## src/rtl/uart_sdram_cmd_seq.sv

```systemverilog
// rtl/uart_sdram_cmd_seq.sv - UART command frame parser issuing single-word SDRAM reads/writes
module uart_sdram_cmd_seq #(
    parameter int ADDR_W  = 24,
    parameter int TIMEOUT = 1024
) (
    input  logic              clk,
    input  logic              rst,
    input  logic [7:0]        rx_data,
    input  logic              rx_valid,
    output logic [7:0]        tx_data,
    output logic              tx_send,
    input  logic              tx_busy,
    output logic [ADDR_W-1:0] mem_addr,
    output logic              mem_rd_req,
    output logic              mem_wr_req,
    output logic [15:0]       mem_wr_data,
    input  logic [15:0]       mem_rd_data,
    input  logic              mem_rd_ready,
    input  logic              mem_wr_done,
    output logic              busy,
    output logic              drop
);
    localparam int TMO_W = (TIMEOUT > 1) ? $clog2(TIMEOUT) : 1;
    localparam logic [TMO_W-1:0] TMO_LAST = TMO_W'(TIMEOUT - 1);
    localparam logic [TMO_W-1:0] TMO_PRE  = TMO_W'(TIMEOUT - 2);

    typedef enum logic [2:0] {
        S_IDLE, S_ADDR, S_DATA, S_ISSUE, S_WAIT_MEM, S_TX_LOAD, S_TX_WAIT
    } state_t;

    state_t            r_state, w_next;
    logic [7:0]        r_rx_data;
    logic              r_rx_valid;
    logic              r_is_write;
    logic [1:0]        r_cnt;
    logic [23:0]       r_addr;
    logic [15:0]       r_wdata;
    logic [TMO_W-1:0]  r_tmo;
    logic [15:0]       r_q;
    logic [1:0]        r_qlen;
    logic              r_guard;
    logic              w_strobe;
    logic              w_send;
    logic              w_is_cmd;

    // Strobes of the wrong type for the pending request are ignored.
    assign w_strobe = r_is_write ? mem_wr_done : mem_rd_ready;
    assign w_send   = (r_state == S_TX_LOAD) && !tx_busy;
    assign w_is_cmd = (r_rx_data == 8'h52) || (r_rx_data == 8'h57);

    always_ff @(posedge clk) begin
        if (rst) r_state <= S_IDLE;
        else     r_state <= w_next;
    end

    always_comb begin
        w_next = r_state;
        case (r_state)
            S_IDLE:     if (r_rx_valid) w_next = w_is_cmd ? S_ADDR : S_TX_LOAD;
            S_ADDR:     if (r_rx_valid && r_cnt == 2'd2) w_next = r_is_write ? S_DATA : S_ISSUE;
            S_DATA:     if (r_rx_valid && r_cnt == 2'd1) w_next = S_ISSUE;
            S_ISSUE:    w_next = S_WAIT_MEM;
            S_WAIT_MEM: if (w_strobe || r_tmo == TMO_PRE) w_next = S_TX_LOAD;
            S_TX_LOAD:  if (!tx_busy) w_next = S_TX_WAIT;
            S_TX_WAIT:  if (!r_guard && !tx_busy) w_next = (r_qlen != 2'd0) ? S_TX_LOAD : S_IDLE;
            default:    w_next = S_IDLE;
        endcase
    end

    always_ff @(posedge clk) begin
        if (rst) begin
            r_rx_data  <= 8'h00;
            r_rx_valid <= 1'b0;
            r_is_write <= 1'b0;
            r_cnt      <= 2'd0;
            r_addr     <= 24'h0;
            r_wdata    <= 16'h0;
            r_tmo      <= '0;
            r_q        <= 16'h0;
            r_qlen     <= 2'd0;
            r_guard    <= 1'b0;
        end else begin
            r_rx_data  <= rx_data;
            r_rx_valid <= rx_valid;
            r_guard    <= w_send;
            case (r_state)
                S_IDLE: if (r_rx_valid) begin
                    r_is_write <= (r_rx_data == 8'h57);
                    r_cnt      <= 2'd0;
                    if (!w_is_cmd) begin
                        r_q    <= {8'h3F, 8'h00};
                        r_qlen <= 2'd1;
                    end
                end
                S_ADDR: if (r_rx_valid) begin
                    r_addr <= {r_addr[15:0], r_rx_data};
                    r_cnt  <= (r_cnt == 2'd2) ? 2'd0 : r_cnt + 2'd1;
                end
                S_DATA: if (r_rx_valid) begin
                    r_wdata <= {r_wdata[7:0], r_rx_data};
                    r_cnt   <= r_cnt + 2'd1;
                end
                S_ISSUE: r_tmo <= '0;
                S_WAIT_MEM: begin
                    if (r_tmo != TMO_LAST) r_tmo <= r_tmo + TMO_W'(1);
                    if (w_strobe) begin
                        r_q    <= r_is_write ? {8'h4B, 8'h00} : mem_rd_data;
                        r_qlen <= r_is_write ? 2'd1 : 2'd2;
                    end else if (r_tmo == TMO_PRE) begin
                        r_q    <= {8'h54, 8'h00};
                        r_qlen <= 2'd1;
                    end
                end
                S_TX_LOAD: if (w_send) begin
                    r_q    <= {r_q[7:0], 8'h00};
                    r_qlen <= r_qlen - 2'd1;
                end
                default: ;
            endcase
        end
    end

    always_comb begin
        tx_send     = w_send;
        tx_data     = w_send ? r_q[15:8] : 8'h00;
        mem_rd_req  = (r_state == S_ISSUE) && !r_is_write;
        mem_wr_req  = (r_state == S_ISSUE) && r_is_write;
        mem_addr    = r_addr[ADDR_W-1:0];
        mem_wr_data = r_wdata;
        busy        = (r_state != S_IDLE);
        drop        = r_rx_valid && (r_state == S_ISSUE || r_state == S_WAIT_MEM ||
                                     r_state == S_TX_LOAD || r_state == S_TX_WAIT);
    end
endmodule

```

## config.mk

```make
export PLATFORM = asap7
export DESIGN_NAME = uart_sdram_cmd_seq
export DESIGN_NICKNAME = d
export VERILOG_FILES = /design/src/rtl/uart_sdram_cmd_seq.sv
export SDC_FILE = /design/constraint.sdc
export NUM_CORES = 1
export LEC_CHECK = 0
export BUFFER_PORTS_ARGS = -buffer_cell BUFx4_ASAP7_75t_R
export CORE_ASPECT_RATIO = 1.5
export CORE_MARGIN = 1.5
export CORE_UTILIZATION = 51
export CORNER = BC
export DETAILED_ROUTE_END_ITERATION = 6
export PLACE_DENSITY = 0.78
export REMOVE_ABC_BUFFERS = 1
export SLEW_MARGIN = 15
export SYNTH_ARGS = -nofsm -noshare
export SYNTH_HDL_FRONTEND = slang
export SYNTH_SLANG_ARGS = --single-unit
```

## constraint.sdc

```tcl
# times in ps, capacitances in fF
create_clock -name clk -period 205 [get_ports clk]
set_input_delay 20.5 -clock clk [delete_from_list [all_inputs] [get_ports clk]]
set_output_delay 20.5 -clock clk [all_outputs]
set_load 1 [all_outputs]
```

==> results of run 1 <==
## metal layers
metal  global-route usage [%]  routed length [µm]  up-vias
M1                          -                   -     1838
M2                       16.1                 429     2375
M3                       18.0                 652      245
M4                       2.21                 100       49
M5                       2.76                  41        0
M6                          0                   0        0
M7                          0                   0        -
## kinds of logic after synthesis
kind of cell    Yosys count
compound gates          147
xor+xnor                  3
buf+inv                 109
flops                    84
simple gates            106
## worst min-delay path by stage
stage | startpoint | to | slack, ps | cells after the start
5_1_grt | mem_rd_data[2] | r_q[2] | 0.1 | 3
3_3_place_gp | rx_data[0] | r_rx_data[0] | 40 | 2
3_5_place_dp | rx_data[3] | r_rx_data[3] | 40 | 2
4_1_cts | rx_data[4] | r_rx_data[4] | 0.008 | 3
6_report | mem_rd_data[2] | r_q[2] | 1 | 3
2_1_floorplan | rst | r_state[2] | 16 | 1
## cells in the mapped netlist (all sizes together), types with 9 or more instances
library cell,instances,area (µm²)
AO21,48,4.24
INV,79,3.46
NOR2,22,1.98
AO32,15,1.75
DFFHQN,84,24.5
BUF,30,2.57
OAI21,9,1.05
OA21,13,1.33
AND3,17,1.49
AND2,24,2.16
OA211,51,5.95
NAND2,12,1.05
OR3,11,0.962
## through the flow
stage | instances | setup WS, ps
after floorplan | 419 | -77.3
after global placement | 636 | -5.26
after detailed placement | 636 | -8.04
after CTS | 685 | -5.05
after global routing | 697 | -9.14
final | 697 | -4.31
## where the power goes
| part | internal (mW) | switching [mW] | total [mW] |
|---|---|---|---|
| clock | 0.257 | 0.215 | 0.472 |
| combinational | 0.576 | 0.494 | 1.07 |
| sequential | 0.763 | 0.0509 | 0.814 |
## final cells by class
type,count,area (µm²)
sequential,84,24.5
multi-input combinational,257,26.9
tap,94,2.74
clock buffer,14,2.01
timing repair buffer,168,16.1
inverter,79,3.47
clock inverter,1,0.102
fill,578,33.1
## worst max-delay path, stage by stage, from the launching register on
cell,delay [ps]
DFFHQNx2,48
BUFx3,19
AND2x4,15
OA211x2,26
AO32x2,35
BUFx6f,16
OR4x1,22
OA211x2,26
## registers in the layout, summed over array words and instances (netlist names), 2 cells and up
| register | count |
|---|---|
| mem_wr_data | 16 |
| mem_addr | 24 |
| r_cnt | 2 |
| r_state | 3 |
| r_q | 16 |
| r_qlen | 2 |
| r_rx_data | 8 |
| r_tmo | 10 |
## what timing repair did
action | in CTS | in global routing
endpoints found under the setup margin | 26 | 31
pin swaps | 4 | 4
gates cloned | 1 | 0
endpoints found under the hold margin | 19 | 11
setup buffers | 11 | 1
gates resized for setup | 22 | 10
hold buffers | 22 | 11
==> summary.txt, run 1 <==
Die
  – Die extent in y: 15.9 µm
  – Core Region: 109 µm²
  – Ports: 83
  – Die outline width: 11.6 µm
  – Area of the die: 185 µm²
  – Initial Util: 52.1%
  – Row cnt: 47

Logic synthesis
  – Synth cell types: 32
  – Synth warn: 1
  – Compound-cell area share of the yosys netlist: 28.3%
  – Flops & latches, synth: 84
  – Cell area after synthesis: 56.7 µm²
  – Syn Area/Cell: 0.126 µm²
  – Synth Flop Type: DFFHQNx1
  – Adder-Cell Fraction of Synth Area: 0%
  – Gate Count Post-Synth: 449
  – Largest family of logic cells by synthesized area: compound AO/OA/AOI/OAI gates
  – Sequential area share after synthesis: 43.2%
  – Async SR Flop Fraction: 0%
  – Post-synthesis simple-gate area fraction: 17.1%
  – Synthesized-area fraction occupied by xor and xnor cells: 0.848%

Timing
  – Max Clk Rate: 4780 MHz
  – Setup_tns: -45.2 ps
  – Tightest Pin Transition: 78.7 ps
  – Final hold vios: 0
  – Period minus WS final: 209 ps
  – # setup viols final: 21
  – RSZ-0062 raised after global routing: true
  – Worst relative slew slack: 75.4%
  – Slew Viols, Final: 0
  – Worst hold margin: 1.22 ps
  – Fin worst setup slack: -4.31 ps
  – Layout Skew: 3.47 ps
  – Crit share post-route: 102%

Critical path
  – WS Path Type: reg2reg
  – Reg2reg path depth: 7
  – Reg-to-reg endpoint: r_q[13]
  – Required time at the worst-slack endpoint: 251 ps
  – Crit path to: r_q[13]
  – Startpoint types: register
  – Critical Path Fanout Max: 4
  – Crit end category: register
  – WP data arrival: 255 ps
  – Worst R2R Start: r_state[0]
  – CP startpoint: r_state[0]
  – Worst reg2reg setup slack: -4 ps

Place
  – Routability Congestion: 0.523
  – IO Port Bufs: 82
  – Area post-placement: 69.0 µm²
  – Post-DP HPWL: 897 µm

Flow run
  – MaxCap Viol Count: 0

Pwr
  – Total chip power: 2.36 mW
  – Leakage power: 53.8 nW
  – Maximum vdd ir drop: 0.00824 V
  – Pwr Density: 31100 nW/µm²

Global routing
  – Largest net degree at the start of global routing: 36
  – First-pass GRT wire length: 1.98 mm
  – Total global-route track usage: 8.10%
  – Grt ovf: 0
  – Vias in the first global route: 4307

Routing
  – DRT Pass-1 Iters: 4
  – Vias: 4507
  – DRT antenna net count: 0
  – Routed wire length: 1.22 mm
  – Vias/cell: 6.47
  – DRC Markers: 0
  – Routed length per placed instance: 1.75 µm
  – Initial DRC count: 162

Layout
  – Most frequent cells in the layout: 83 x DFFHQNx1, 81 x BUFx4, 78 x INVx1, 51 x OA211x2, 45 x AO21x1
  – Most common cell after layout, fill and taps aside: DFFHQNx1
  – Area growth syn-to-layout: 33.7%
  – Diodes inserted: 0
  – Share of layout cells above drive strength 1: 49.3%
  – Post-layout net count: 629
  – Post-layout util: 69.6%
  – Fin area: 75.8 µm²

Clock network
  – Maximum root-to-sink buffer count: 2
  – CTS Buf Count: 9
  – Sink Count: 84
  – CTS tree: done
  – Worst skew pair latency: 48 ps
  – Root Buffer Master: BUFx4
  – Clock transition at the registers of the reported paths: 18 ps
  – H-tree depth: 3

Outcome
  – Failing checks: setup timing
  – Outcome: complete, but fails checks

Min path
  – Hold Path Class: in2reg
Power figures use the tool's default switching activity.
==> inputs of run 2 (changes only) <==
SETUP_SLACK_MARGIN = 2.0   (was default)
==> run 2 against run 1 <==
Effect of this change: the run still ends with setup timing unresolved; design area increased by 0.13%; critical path depth decreased by 2; register-to-register slack about the same; critical endpoint is now tx_data[5]; highest routed layer unchanged.
==> summary.txt, run 2 (same netlist as run 1, synthesis figures left out) <==
Layout
  – Post-layout net count: 629 (unchanged)
  – # fillers: 578 (unchanged)
  – FF/Latch Area: 24.5 µm² (unchanged)
  – Share of layout cells above drive strength 1: 49.4% (+0.17 points)
  – Most common cell after layout, fill and taps aside: DFFHQNx1
  – Most frequent cells in the layout: 83 x DFFHQNx1, 79 x BUFx4, 77 x INVx1, 51 x OA211x2, 45 x AO21x1
  – Area growth syn-to-layout: 33.8%
  – Footprint of the multi-input gates: 26.9 µm² (unchanged)
  – Number of flip-flops in the largest register: 24 (unchanged)
  – Diodes inserted: 0 (unchanged)
  – Layout Cells excl Fill: 697 (unchanged)
  – Fin area: 75.9 µm² (+0.13%)

Critical path
  – Critical Path Fanout Max: 5 (+1)
  – Required time at the worst-slack endpoint: 185 ps (-66 ps)
  – Startpoint types: register
  – WP data arrival: 188 ps (-67 ps)
  – WS Path Type: reg2out
  – Crit end category: output port

Die
  – Die extent in y: 15.9 µm (unchanged)
  – Die outline width: 11.6 µm (unchanged)
  – Row cnt: 47 (unchanged)
  – Initial Util: 52.1% (unchanged)
  – Ports: 83 (unchanged)
  – Area of the die: 185 µm² (unchanged)
  – Core Region: 109 µm² (unchanged)

Flow run
  – MaxCap Viol Count: 0 (unchanged)

Pwr
  – Int Pwr: 1.60 mW (+0.14%)
  – Clock share of power: 20.0% (about the same)
  – Maximum vdd ir drop: 0.00824 V (about the same)
  – Leakage power: 54.0 nW (+0.31%)
  – Reg power frac: 34.5% (about the same)
  – Switching Share: 32.3% (about the same)
  – Combinational Power Share: 45.5% (about the same)
  – Switching power: 761 µW (+0.15%)
  – Pwr Density: 31100 nW/µm² (about the same)

Routing
  – Routed wire length: 1.22 mm (-0.16%)
  – DRC Markers: 0 (unchanged)
  – Initial DRC count: 165 (+1.9%)
  – Routed length per placed instance: 1.75 µm (-0.16%)
  – DRT antenna net count: 0 (unchanged)
  – DRT Pass-1 Iters: 4 (unchanged)
  – Vias: 4501 (-0.13%)
  – Vias/cell: 6.46 (-0.13%)

Global routing
  – Largest net degree at the start of global routing: 36 (unchanged)
  – Total global-route track usage: 8.10% (about the same)
  – Grt ovf: 0 (unchanged)
  – First-pass GRT wire length: 1.98 mm (+0.10%)
  – Vias in the first global route: 4304 (-0.070%)

Timing
  – Setup_tns: -40.2 ps (+4.99 ps)
  – Layout Skew: 3.18 ps (-0.287 ps)
  – Tightest Pin Transition: 79.0 ps (+0.285 ps)
  – Period minus WS final: 209 ps (-0.329 ps)
  – Crit share post-route: 102% (-0.16 points)
  – Slew Viols, Final: 0 (unchanged)
  – # setup viols final: 19 (-9.5%)
  – Fin worst setup slack: -3.98 ps (+0.329 ps)
  – Final hold vios: 0 (unchanged)
  – Worst relative slew slack: 75.3% (-0.089 points)
  – RSZ-0062 raised after global routing: true
  – Max Clk Rate: 4790 MHz (+0.16%)

Min path
  – Hold Path Class: in2reg

Clock network
  – CTS Buf Count: 9 (unchanged)
  – CTS tree: done
  – Sink Count: 84 (unchanged)
  – H-tree depth: 3 (unchanged)
  – Clock transition at the registers of the reported paths: 19 ps (about the same)
  – Root Buffer Master: BUFx4
  – Worst skew pair latency: 48 ps (about the same)
  – Maximum root-to-sink buffer count: 2 (unchanged)

Place
  – Post-Place Setup Slack: -8.04 ps (unchanged)
  – IO Port Bufs: 82 (unchanged)
  – Routability Congestion: 0.523 (unchanged)
  – Cells after DPL: 636 (unchanged)
  – Area post-placement: 69.0 µm² (unchanged)
  – Post-DP HPWL: 897 µm (unchanged)

Outcome
  – Failing checks: setup timing
  – Outcome: complete, but fails checks
==> run 2: cell count changes in the layout (fill, tap and decap cells not counted) <==
cell,delta
BUFx6f,+1
BUFx4f,+2
INVx1,-1
BUFx4,-2
BUFx3,-1
INVx2,+1
==> run 2: per-layer routing <==
metal  vias up  wire length, µm  track usage, %
M1        1838                -               -
M2        2370              425            16.1
M3         248              653            18.0
M4          45              101            2.21
M5           0               40            2.76
M6           0                0               0
M7           -                0               0
==> run 2: final cells by class <==
class,instances,share of cell area (%)
timing repair buffer,168,21.4
clock buffer,14,2.65
sequential,84,32.3
clock inverter,1,0.134
inverter,79,4.59
tap,94,3.61
multi-input combinational,257,35.4
==> run 2: power by group through the flow <==
| stage | Combinational, mW | Clock, mW | Sequential (mW) |
|---|---|---|---|
| final | 1.07 | 0.471 | 0.814 |
| after global routing | 1.12 | 0.491 | 0.818 |
| after CTS | 1.02 | 0.472 | 0.815 |
| after detailed placement | 0.928 | 0 | 0.838 |
| after global placement | 0.919 | 0 | 0.836 |
| after floorplan | 0.585 | 0 | 0.858 |
==> run 2: final timing paths <==
path	cells after the start	to	from	slack, ps
worst max-delay path	5	tx_data[5]	r_state[0]	-4
worst min register to register	1	r_tmo[4]	r_tmo[4]	45
worst max register to register	7	r_q[13]	r_state[0]	-4
worst min-delay path	3	r_q[2]	mem_rd_data[2]	1
==> run 2: per-stage QoR <==
| step | power [mW] | util [%] | hold slack [ps] |
|---|---|---|---|
| floorplan | 1.44 | - | 15.8 |
| global placement | 1.76 | 63.4 | 40.2 |
| detailed placement | 1.77 | 63.4 | 40.2 |
| CTS | 2.30 | 68.4 | 0.00794 |
| global route | 2.42 | 69.7 | 0.105 |
| finish | 2.36 | 69.7 | 1.14 |
==> run 2: critical path, cell delays in order, from the launching register on <==
cell and delay [ps]:
DFFHQNx2 48, BUFx6f 16, OR3x1 26, OR2x2 26, NOR2x1 11, BUFx4f 14
==> run 2: timing repair <==
action | in CTS | in global routing
resized for setup | 23 | 14
hold endpoints to repair | 19 | 11
pin swaps | 4 | 5
hold buffers | 22 | 11
setup buffers | 11 | 1
setup endpoints to repair | 30 | 44
gates cloned | 1 | 0
==> inputs of run 3 (changes only) <==
HOLD_SLACK_MARGIN = 5.0   (was default)
==> run 3 against run 2 <==
Effect of this change: the flow still finishes with violations (setup timing); register-to-register slack barely moved; design area rose by 0.40%; combinational power barely moved; sequential power barely moved; worst hold slack improved by 6.6 ps; fmax barely moved; clock power barely moved; non-clock buffer count rose by 4; die area did not move; clock-buffer cell count did not move; wire length rose by 0.33%; critical endpoint is now r_q[13].
==> summary.txt, run 3 (same netlist as run 1, synthesis figures left out) <==
Routing
  – Routed length per placed instance: 1.75 µm (-0.24%)
  – Top layer in use: M5
  – WL M4: 94 µm (-6.9%)
  – Routed wire length: 1.23 mm (+0.33%)
  – DRT antenna net count: 0 (unchanged)
  – DRT Pass-1 Iters: 4 (unchanged)
  – Vias: 4566 (+1.4%)
  – M3 wire len: 658 µm (+0.77%)
  – Initial DRC count: 231 (+40%)
  – Wl on M2: 432 µm (+1.6%)
  – DRC Markers: 0 (unchanged)
  – Vias/cell: 6.51 (+0.87%)

Pwr
  – Leakage power: 54.2 nW (+0.39%)
  – Pwr Density: 31100 nW/µm² (about the same)
  – Maximum vdd ir drop: 0.00841 V (+2.0%)

Place
  – IO Port Bufs: 82 (unchanged)
  – Post-DP HPWL: 897 µm (unchanged)
  – Routability Congestion: 0.523 (unchanged)
  – Post-Place Setup Slack: -8.04 ps (unchanged)

Timing
  – RSZ-0062 raised after global routing: true
  – Setup_tns: -59.9 ps (-19.6 ps)
  – Max Clk Rate: 4780 MHz (about the same)
  – Tightest Pin Transition: 79.7 ps (+0.635 ps)
  – Final hold vios: 0 (unchanged)
  – Period minus WS final: 209 ps (+0.0666 ps)
  – Crit share post-route: 102% (about the same)
  – Fin worst setup slack: -4.05 ps (-0.0666 ps)
  – # setup viols final: 22 (+3)
  – Worst relative slew slack: 75.1% (-0.20 points)
  – Layout Skew: 3.11 ps (-0.0773 ps)
  – Slew Viols, Final: 0 (unchanged)

Clock network
  – Maximum root-to-sink buffer count: 2 (unchanged)
  – Root Buffer Master: BUFx4
  – Clock transition at the registers of the reported paths: 19 ps (about the same)
  – CTS Buf Count: 9 (unchanged)
  – H-tree depth: 3 (unchanged)
  – Worst skew pair latency: 48 ps (about the same)
  – Sink Count: 84 (unchanged)
  – CTS tree: done

Critical path
  – Crit end category: register
  – WS Path Type: reg2reg
  – Worst path slowest cell: DFFHQNx2
  – Reg2reg path depth: 7 (unchanged)
  – Buffers and inverters on the worst path: 2 (unchanged)
  – Most used cell, CP: OA211x2
  – CP max stage delay: 48 ps (about the same)
  – CP startpoint: r_state[0]
  – Required time at the worst-slack endpoint: 251 ps (+67 ps)
  – Worst R2R Start: r_state[0]
  – Critical Path Fanout Max: 4 (-1)
  – Cell family with most CP delay: compound AO/OA/AOI/OAI gates
  – Startpoint types: register
  – WP data arrival: 255 ps (+67 ps)
  – Worst reg2reg setup slack: -4 ps (about the same)
  – Cell count along the critical path: 7 (+2)
  – CP cell instances: BUFx3 > AND2x4 > OA211x2 > AO32x2 > BUFx6f > OR4x1 > OA211x2

Layout
  – Area growth syn-to-layout: 34.4%
  – # fillers: 572 (-1.0%)
  – Post-layout net count: 633 (+0.64%)
  – Footprint of the multi-input gates: 26.9 µm² (unchanged)
  – Most frequent cells in the layout: 83 x DFFHQNx1, 79 x BUFx4, 77 x INVx1, 51 x OA211x2, 45 x AO21x1
  – FF/Latch Area: 24.5 µm² (unchanged)
  – Share of layout cells above drive strength 1: 49.8% (+0.33 points)
  – Number of flip-flops in the largest register: 24 (unchanged)
  – Most common cell after layout, fill and taps aside: DFFHQNx1
  – Diodes inserted: 0 (unchanged)

Outcome
  – Failing checks: setup timing
  – Outcome: complete, but fails checks

Die
  – Area of the die: 185 µm² (unchanged)
  – Row cnt: 47 (unchanged)
  – Ports: 83 (unchanged)
  – Die extent in y: 15.9 µm (unchanged)
  – Core Region: 109 µm² (unchanged)
  – Initial Util: 52.1% (unchanged)
  – Die outline width: 11.6 µm (unchanged)

Min path
  – Hold path start: rst
  – Hold Path Class: in2reg
  – Worst hold path depth: 3 (unchanged)

Global routing
  – Grt ovf: 0 (unchanged)
  – Largest net degree at the start of global routing: 36 (unchanged)
  – Total global-route track usage: 8.13% (+0.027 points)
  – First-pass GRT wire length: 1.99 mm (+0.56%)
  – Vias in the first global route: 4352 (+1.1%)

Flow run
  – MaxCap Viol Count: 0 (unchanged)
run 3: layout make-up:
cell class	count	area share, %
Inverter	79	4.57
Timing Repair Buffer	172	21.7
Sequential cell	84	32.1
Clock buffer	14	2.64
Multi-Input combinational cell	257	35.2
Clock inverter	1	0.134
Tap cell	94	3.60
run 3: through the flow:
step | util [%] | cell area, µm² | cells | total power, mW | hold slack [ps]
floorplan | - | 54.2 | 419 | 1.44 | 15.8
global placement | 63.4 | 69.0 | 636 | 1.76 | 40.2
detailed placement | 63.4 | 69.0 | 636 | 1.77 | 40.2
CTS | 69.4 | 75.6 | 699 | 2.31 | 6.47
global route | 70.0 | 76.2 | 701 | 2.43 | 6.86
finish | 70.0 | 76.2 | 701 | 2.37 | 7.71
run 3: power breakdown:
part / switching, mW / internal [mW] / total, mW
registers: 0.0508 / 0.763 / 0.814
clock network: 0.213 / 0.257 / 0.470
logic: 0.499 / 0.585 / 1.08
total: 0.763 / 1.61 / 2.37
run 3: per-layer routing:
| layer | GRT usage [%] | vias to the layer above |
|---|---|---|
| M7 | 0 | - |
| M6 | 0 | 0 |
| M5 | 2.76 | 0 |
| M4 | 2.06 | 45 |
| M3 | 18.1 | 235 |
| M2 | 16.3 | 2440 |
| M1 | - | 1846 |
run 3: worst min-delay path, stage by stage:
cell and delay, ps:
BUFx2 10, BUFx4 23, NOR2x1 11
run 3: what timing repair did:
item / CTS / global route
hold buffers: 36 / 0
gates cloned: 1 / 0
setup endpoints to repair: 30 / 43
resized for setup: 23 / 14
setup buffers: 11 / 2
endpoints found under the hold margin: 23 / 0
pin swaps: 4 / 5
run 3: worst paths after layout:
path | end
min | r_guard
max | r_q[13]
max reg2reg | r_q[13]
min reg2reg | r_tmo[4]
